### src/rtl/armstrong_checker_seq.sv
// armstrong_checker_seq
// Multi-cycle Armstrong-number checker behind a start/done handshake.
// The operand's decimal digits are counted first (one /10 per clock).
// Each digit is then extracted least-significant first, raised to the
// power k (one multiply per clock) and accumulated.
// Optional macro ARMSTRONG_EARLY_EXIT_EN: abandon the operation as soon as
// the running sum exceeds the operand or overflows.
module armstrong_checker_seq #(
    parameter int WIDTH = 16,
    parameter int ACC_W = WIDTH + 8,
    parameter int DC_W  = 6
) (
    input  logic             clk,
    input  logic             rst,
    input  logic             start,
    input  logic [WIDTH-1:0] num,
    output logic             busy,
    output logic             done,
    output logic             is_armstrong,
    output logic [DC_W-1:0]  digit_count
);

    typedef enum logic [2:0] {
        S_IDLE,
        S_COUNT,
        S_EXTRACT,
        S_POW,
        S_CMP
    } state_t;

    localparam logic [WIDTH-1:0] TEN = WIDTH'(10);

    state_t            r_state;
    state_t            w_state_next;

    logic [WIDTH-1:0]  r_num;     // operand latched at start
    logic [WIDTH-1:0]  r_q;       // quotient used while counting digits
    logic [WIDTH-1:0]  r_r;       // remainder source while extracting digits
    logic [DC_W-1:0]   r_k;       // number of decimal digits
    logic [DC_W-1:0]   r_i;       // power step within the current digit
    logic [3:0]        r_d;       // current digit
    logic [ACC_W-1:0]  r_pow;
    logic [ACC_W-1:0]  r_sum;
    logic              r_ovf;     // sticky: some pow/sum saturated

    logic [WIDTH-1:0]  w_q_div;
    logic [WIDTH-1:0]  w_r_div;
    logic [3:0]        w_digit;
    logic [ACC_W+3:0]  w_prod;
    logic              w_prod_ovf;
    logic [ACC_W-1:0]  w_pow_sat;
    logic [ACC_W:0]    w_sum_wide;
    logic              w_sum_ovf;
    logic [ACC_W-1:0]  w_sum_sat;
    logic              w_last_pow;
    logic              w_more_digits;

    // Constant-divisor arithmetic and saturating multiply/accumulate
    assign w_q_div       = r_q / TEN;
    assign w_r_div       = r_r / TEN;
    assign w_digit       = 4'(r_r % TEN);
    assign w_prod        = (ACC_W+4)'(r_pow) * (ACC_W+4)'(r_d);
    assign w_prod_ovf    = |w_prod[ACC_W+3:ACC_W];
    assign w_pow_sat     = w_prod_ovf ? {ACC_W{1'b1}} : w_prod[ACC_W-1:0];
    assign w_sum_wide    = {1'b0, r_sum} + {1'b0, w_pow_sat};
    assign w_sum_ovf     = w_sum_wide[ACC_W];
    assign w_sum_sat     = w_sum_ovf ? {ACC_W{1'b1}} : w_sum_wide[ACC_W-1:0];
    assign w_last_pow    = (r_i == r_k - DC_W'(1));
    // The leading digit is never zero (except num=0, which has k=1), so a
    // zero remainder source means every digit has been consumed.
    assign w_more_digits = (r_r != '0);

`ifdef ARMSTRONG_EARLY_EXIT_EN
    logic w_early_exit;
    assign w_early_exit = (w_sum_sat > ACC_W'(r_num)) || r_ovf
                          || w_prod_ovf || w_sum_ovf;
`endif

    // State register
    always_ff @(posedge clk or posedge rst) begin
        if (rst) begin
            r_state <= S_IDLE;
        end else begin
            r_state <= w_state_next;
        end
    end

    // Next-state logic
    always_comb begin
        w_state_next = r_state;
        case (r_state)
            S_IDLE: begin
                if (start) begin
                    w_state_next = S_COUNT;
                end
            end
            S_COUNT: begin
                if (w_q_div == '0) begin
                    w_state_next = S_EXTRACT;
                end
            end
            S_EXTRACT: begin
                w_state_next = S_POW;
            end
            S_POW: begin
                if (w_last_pow) begin
`ifdef ARMSTRONG_EARLY_EXIT_EN
                    if (w_early_exit || !w_more_digits) begin
                        w_state_next = S_CMP;
                    end else begin
                        w_state_next = S_EXTRACT;
                    end
`else
                    if (w_more_digits) begin
                        w_state_next = S_EXTRACT;
                    end else begin
                        w_state_next = S_CMP;
                    end
`endif
                end
            end
            S_CMP: begin
                w_state_next = S_IDLE;
            end
            default: begin
                w_state_next = S_IDLE;
            end
        endcase
    end

    // Datapath and handshake outputs, advanced according to the current state
    always_ff @(posedge clk or posedge rst) begin
        if (rst) begin
            r_num        <= '0;
            r_q          <= '0;
            r_r          <= '0;
            r_k          <= '0;
            r_i          <= '0;
            r_d          <= '0;
            r_pow        <= '0;
            r_sum        <= '0;
            r_ovf        <= 1'b0;
            busy         <= 1'b0;
            done         <= 1'b0;
            is_armstrong <= 1'b0;
            digit_count  <= '0;
        end else begin
            done <= 1'b0;
            case (r_state)
                S_IDLE: begin
                    if (start) begin
                        r_num        <= num;
                        r_q          <= num;
                        r_r          <= num;
                        r_k          <= '0;
                        r_sum        <= '0;
                        r_ovf        <= 1'b0;
                        is_armstrong <= 1'b0;
                        digit_count  <= '0;
                        busy         <= 1'b1;
                    end
                end
                S_COUNT: begin
                    r_q <= w_q_div;
                    r_k <= r_k + DC_W'(1);
                end
                S_EXTRACT: begin
                    r_d   <= w_digit;
                    r_r   <= w_r_div;
                    r_pow <= ACC_W'(1);
                    r_i   <= '0;
                end
                S_POW: begin
                    r_pow <= w_pow_sat;
                    r_i   <= r_i + DC_W'(1);
                    if (w_last_pow) begin
                        r_sum <= w_sum_sat;
                        r_ovf <= r_ovf | w_prod_ovf | w_sum_ovf;
                    end else begin
                        r_ovf <= r_ovf | w_prod_ovf;
                    end
                end
                S_CMP: begin
                    is_armstrong <= (r_sum == ACC_W'(r_num)) && !r_ovf;
                    digit_count  <= r_k;
                    done         <= 1'b1;
                    busy         <= 1'b0;
                end
                default: begin
                    busy <= 1'b0;
                end
            endcase
        end
    end

endmodule

### config.mk
export PLATFORM = asap7
export DESIGN_NAME = armstrong_checker_seq
export DESIGN_NICKNAME = d
export VERILOG_FILES = /design/src/rtl/armstrong_checker_seq.sv
export SDC_FILE = /design/constraint.sdc
export NUM_CORES = 1
export LEC_CHECK = 0
export BUFFER_PORTS_ARGS = -buffer_cell BUFx4_ASAP7_75t_R
export CORE_UTILIZATION = 59
export CORNER = TC
export DETAILED_ROUTE_END_ITERATION = 16
export PLACE_DENSITY = 0.75
export SLEW_MARGIN = 20
export SYNTH_ARGS = -nofsm -noshare
export SYNTH_HDL_FRONTEND = slang
export SYNTH_SLANG_ARGS = --single-unit
### constraint.sdc
# times in ps, capacitances in fF
create_clock -name clk -period 1660 [get_ports clk]
set_clock_uncertainty 20 [all_clocks]
set_input_delay 332 -clock clk [delete_from_list [all_inputs] [get_ports clk]]
set_output_delay 332 -clock clk [all_outputs]
set_load 1 [all_outputs]
# Yosys cells after proc, flatten, opt, wreduce, memory -nomap -nowiden
# Index checks and enable logic that the tools add are counted.
# totals
reg_bits	125
in_bits	19
output_inout_bits	9
wordCells	79
# op_classes
add_sub_neg	4
n_mul	1
n_div	3
n_eq_ne	9
n_mux	25
bitwise_logic	3
reduce_logical	20
# op_table
op	n
two-way mux 24 bit	4
case mux 24 bit (2 select lines)	2
case mux 16 bit (2 select lines)	2
case mux 6 bit (2 select lines)	3
divider 16 x 4 -> 16 bit, second input constant	2
multiplier 24 x 4 -> 28 bit	1
adder 24 x 24 -> 25 bit	1
== test 24 x 16 -> 1 bit	1
logical NOT 16 bit	1
remainder unit 16 x 4 -> 16 bit, second input constant	1
two-way mux 16 bit	1
nonzero test 16 bit	1
adder 6 x 1 -> 6 bit, second input constant	2
two-way mux 3 bit	4
case mux 3 bit (4 select lines)	1
AND reduction 2 bit	6
nonzero test 2 bit	5
== test 3 x 2 -> 1 bit, second input constant	2
== test 6 bit	1
two-way mux 6 bit	1
!= test 2 bit, second input constant	3
case mux 1 bit (2 select lines)	3
AND reduction 3 bit	2
subtractor 6 x 1 -> 6 bit, second input constant	1
other kinds (10)	14

# Logic depth before layout (Yosys ltp)
# depth
depth_word	7
ltp_mapped	45
depth_no_buf	38

# Least setup slack after synthesis
# OpenSTA, ideal clock, no wires.
# synth_timing
kind	register to register
from	register r_d[1]
to	register r_sum[19]
setup_ps	26.2
arrival_ps	1265.2
t_required_ps	1613.8
setup_slack_ps	348.6
stages_incl_launch_ff	46
n_path_buf	7
synth_period_minus_slack_ps	1311.4
cell_sequence	DFFASRHQNx1 -> BUFx2 -> BUFx2 -> NOR2x1 -> FAx1 -> INVx1 -> FAx1 -> FAx1 -> INVx1 -> FAx1 -> INVx1 -> FAx1 -> INVx2 -> FAx1 -> INVx1 -> AO21x1 -> AO21x1 -> AO221x1 -> [... 10 more ...] -> INVx1 -> NOR2x1 -> NOR2x1 -> FAx1 -> INVx1 -> FAx1 -> AND2x2 -> MAJx2 -> AO32x1 -> OA211x2 -> OA21x2 -> OA211x2 -> OR5x1 -> AO32x1 -> NAND2x1 -> XNOR2x2 -> OA21x2 -> OAI22x1
# synth_between
elab_chain_len	7
# synth_lines
item	line_no	text
from (decl)	41	logic [3:0] r_d;
from (signal assigned)	168	r_d <= w_digit;
multiplier 24 x 4 -> 28 bit *	62	assign w_prod = (ACC_W+4)'(r_pow) * (ACC_W+4)'(r_d);
OR reduction 4 bit	63	assign w_prod_ovf = |w_prod[ACC_W+3:ACC_W];
two-way mux 24 bit *	64	assign w_pow_sat = w_prod_ovf ? {ACC_W{1'b1}} : w_prod[ACC_W-1:0];
adder 24 x 24 -> 25 bit *	65	assign w_sum_wide = {1'b0, r_sum} + {1'b0, w_pow_sat};
two-way mux 24 bit *	67	assign w_sum_sat = w_sum_ovf ? {ACC_W{1'b1}} : w_sum_wide[ACC_W-1:0];
two-way mux 24 bit *	176	if (w_last_pow) begin
case mux 24 bit (2 select lines) *	149	case (r_state)
to (signal assigned)	177	r_sum <= w_sum_sat;
to (decl)	43	logic [ACC_W-1:0] r_sum;
# Mark *: on every way between the ends. The rest lies on a longest branch, timed or not. The select of a mux whose other input is x is not followed.
# A chain may end at the register's enable or synchronous reset.

# Worst setup path after layout
# Same ends and word-level chain as after synthesis.

==> impl_metrics.toml <==
[setup_path]
critical_path_class = "reg -> reg"
critPathLaunchType = "flip-flop"
timing.rr.end = "r_sum[19]"
worstPathArrival_ps = 1403
r2r_slack_ps = 297
worst_path_largest_cell_delay_ps = 70
critical_path.most_common_cell = "FAx1"
setup.worst_path.end_class = "flip-flop"
worst-r2r-cell-count = 40
r2r-start = "r_d[1]"
critPathSlowestCell = "FAx1"
crit_fanout = 60
worst_ep_required_time_ps = 1700

[status]
outcome = "complete, no violations"

[clock_network]
cts_setup_buffers = 0
cts.repair.resized = 0
clock_sinks = 124
cts_hold_buf = 0
clockBufferDepth = 2
htree_levels = 4
cts_tree = "done"
cts_root_buffer = "BUFx4"
clk_latency_ps = 86
numCtsBuffers = 17
worst_setup_hold_path_clk_slew_ps = 16

[placed_design]
port_buffers = 27
place_congestion = 0.593
dp_hpwl_um = 3090
postPlaceCellArea_um2 = 202
dp_cells = 1752

[sta]
slew_violations = 0
fmax_mhz = 734
setup_violations = 0
period_needed_ps = 1363
hold_slack_ps = 36.9
worst_pin_slew_ps = 226
tns_ps = 0
slew_headroom_pct = 29.4
hold_viol = 0
rsz0062_at_grt = "no"
period_share_pct = 82.1

[logic_synthesis]
synth.area.top_cells = "DFFASRHQNx1, XNOR2x2, AO21x1"
yosysTopAreaCell = "DFFASRHQNx1"
ys_ff_latch = 124
seq_area_frac_synth_pct = 23.7
synth_cells = 1577
synth_common_cells = "INVx1, AO21x1, DFFASRHQNx1, NOR2x1, OA21x2"
synth_cell_types = 50
syn_area_um2 = 198
async_reset_ff_share_pct = 100
synth.avg_cell_area_um2 = 0.126
ys.flop_type = "DFFASRHQNx1"
synth_most_common_cell = "INVx1"
yosys_warnings = 1
yosysTopAreaCellShare_pct = 23.7

[floorplanning]
die_area_um2 = 414
die_w_um = 20.3
pin_count = 28
start_util_pct = 59.9
die_y_um = 20.3
num_rows = 67
core_um2 = 331

[drt]
wl_um = 4070
wl_per_cell_um = 2.28
ant_nets = 0
routed_via_density = 8.30
drc = 0
drt_iter0_drc = 627
drt_pre_antenna_iters = 7
num_vias = 14805

[layout]
multi_input_area_um2 = 136
layout.cells.non_filler = 1783
antennaDiodeCount = 0
nets = 1705
nFillCells = 1794
stdcell_area_um2 = 207
drive_gt1_share_pct = 30.7
syn2layout_area_growth_pct = 4.51
ff_latch_area_um2 = 47.0

[grt]
grt-ovfl-total = 0
grt_util_all_layers_pct = 12.0
grt_start_max_net_pins = 64
grt_pass1_wl_um = 6580
grt_pass1_vias = 13154

[job]
maxCapViolCount = 0

[hold_path]
worstHoldStart = "is_armstrong"
whs_path_depth = 1
min_to = "is_armstrong"
hold_path.class = "reg -> reg"
-- flip-flops by register name, summed over array words and instances, names as in the netlist, 3 cells and up --
| register | flops |
|---|---|
| r_pow | 24 |
| r_sum | 24 |
| r_num | 16 |
| r_r | 16 |
| r_q | 15 |
| digit_count | 6 |
| r_i | 6 |
| r_k | 6 |
| r_d | 4 |
| r_state | 3 |
-- worst max-delay path by stage --
stage | from | end | slack (ps) | cells after the start
5_1_grt | r_d[1] | r_sum[19] | 247 | 40
3_3_place_gp | r_d[1] | r_sum[19] | 351 | 40
2_1_floorplan | r_d[1] | r_sum[19] | 349 | 45
4_1_cts | r_d[1] | r_sum[19] | 318 | 40
6_report | r_d[1] | r_sum[19] | 297 | 40
3_5_place_dp | r_d[1] | r_sum[19] | 326 | 40
-- worst max-delay path: cells and delay by family, from the launching register on --
| kind | cells | cell delay [ps] |
|---|---|---|
| compound gates | 14 | 398 |
| fa+ha+maj | 9 | 312 |
| buf+inv | 9 | 263 |
| simple gates | 7 | 197 |
| flops | 1 | 56 |
| xor+xnor | 1 | 39 |
-- through the flow --
step	utilization, %	worst slack (ps)
4_1_cts	62.6	318
2_1_floorplan	-	349
6_report	62.6	297
3_5_place_dp	61.0	326
5_1_grt	62.6	247
3_3_place_gp	61.0	351
-- cell usage in the layout, fill, tap and decap left out, types with 8 or more instances in the layout --
master       instances
INVx1              140
AO21x1             127
DFFASRHQNx1        124
TIEHIx1            124
NOR2x1             123
OA21x2             104
NAND2x1             81
AND2x2              75
XNOR2x2             70
AND3x1              61
OR3x1               54
OAI21x1             50
FAx1                49
OR2x2               43
OAI22x1             39
AO221x1             34
MAJx2               34
XOR2x2              34
OA211x2             30
BUFx4               28
AO32x1              22
BUFx10              22
AND4x1              20
AOI21x1             19
OR4x1               17
AO22x1              16
AND5x1              11
OA22x2              10
BUFx3                8
-- routing by layer --
layer	global-route usage, %	wire, um	vias to the layer above
M2	29.5	1490	8406
M7	0	0	-
M6	0	1	0
M4	1.95	402	56
M1	-	-	5396
M5	1.79	56	2
M3	25.0	2110	945
-- logic make-up (layout without fill, tap and decap cells) --
family	after synthesis	in the layout	synth area share, %
fa+ha+maj	83	83	7.29
simple gates	498	498	22.9
buf+inv	264	213	7.89
other cells	1	124	0.0220
xor+xnor	110	110	8.93
compound gates	497	497	29.3
flops	124	124	23.7
-- cell type report --
type	instances	area share, %
Sequential cell	124	22.7
Timing Repair Buffer	35	1.67
Inverter	147	3.17
Tap cell	134	1.88
Clock buffer	25	2.28
Multi-Input combinational cell	1188	65.5
Clock inverter	6	0.267
Tie cell	124	2.61
Power is left out: the tool's default activity adds up to more than one toggle a clock period on the data nets, which glitch-free logic cannot reach.
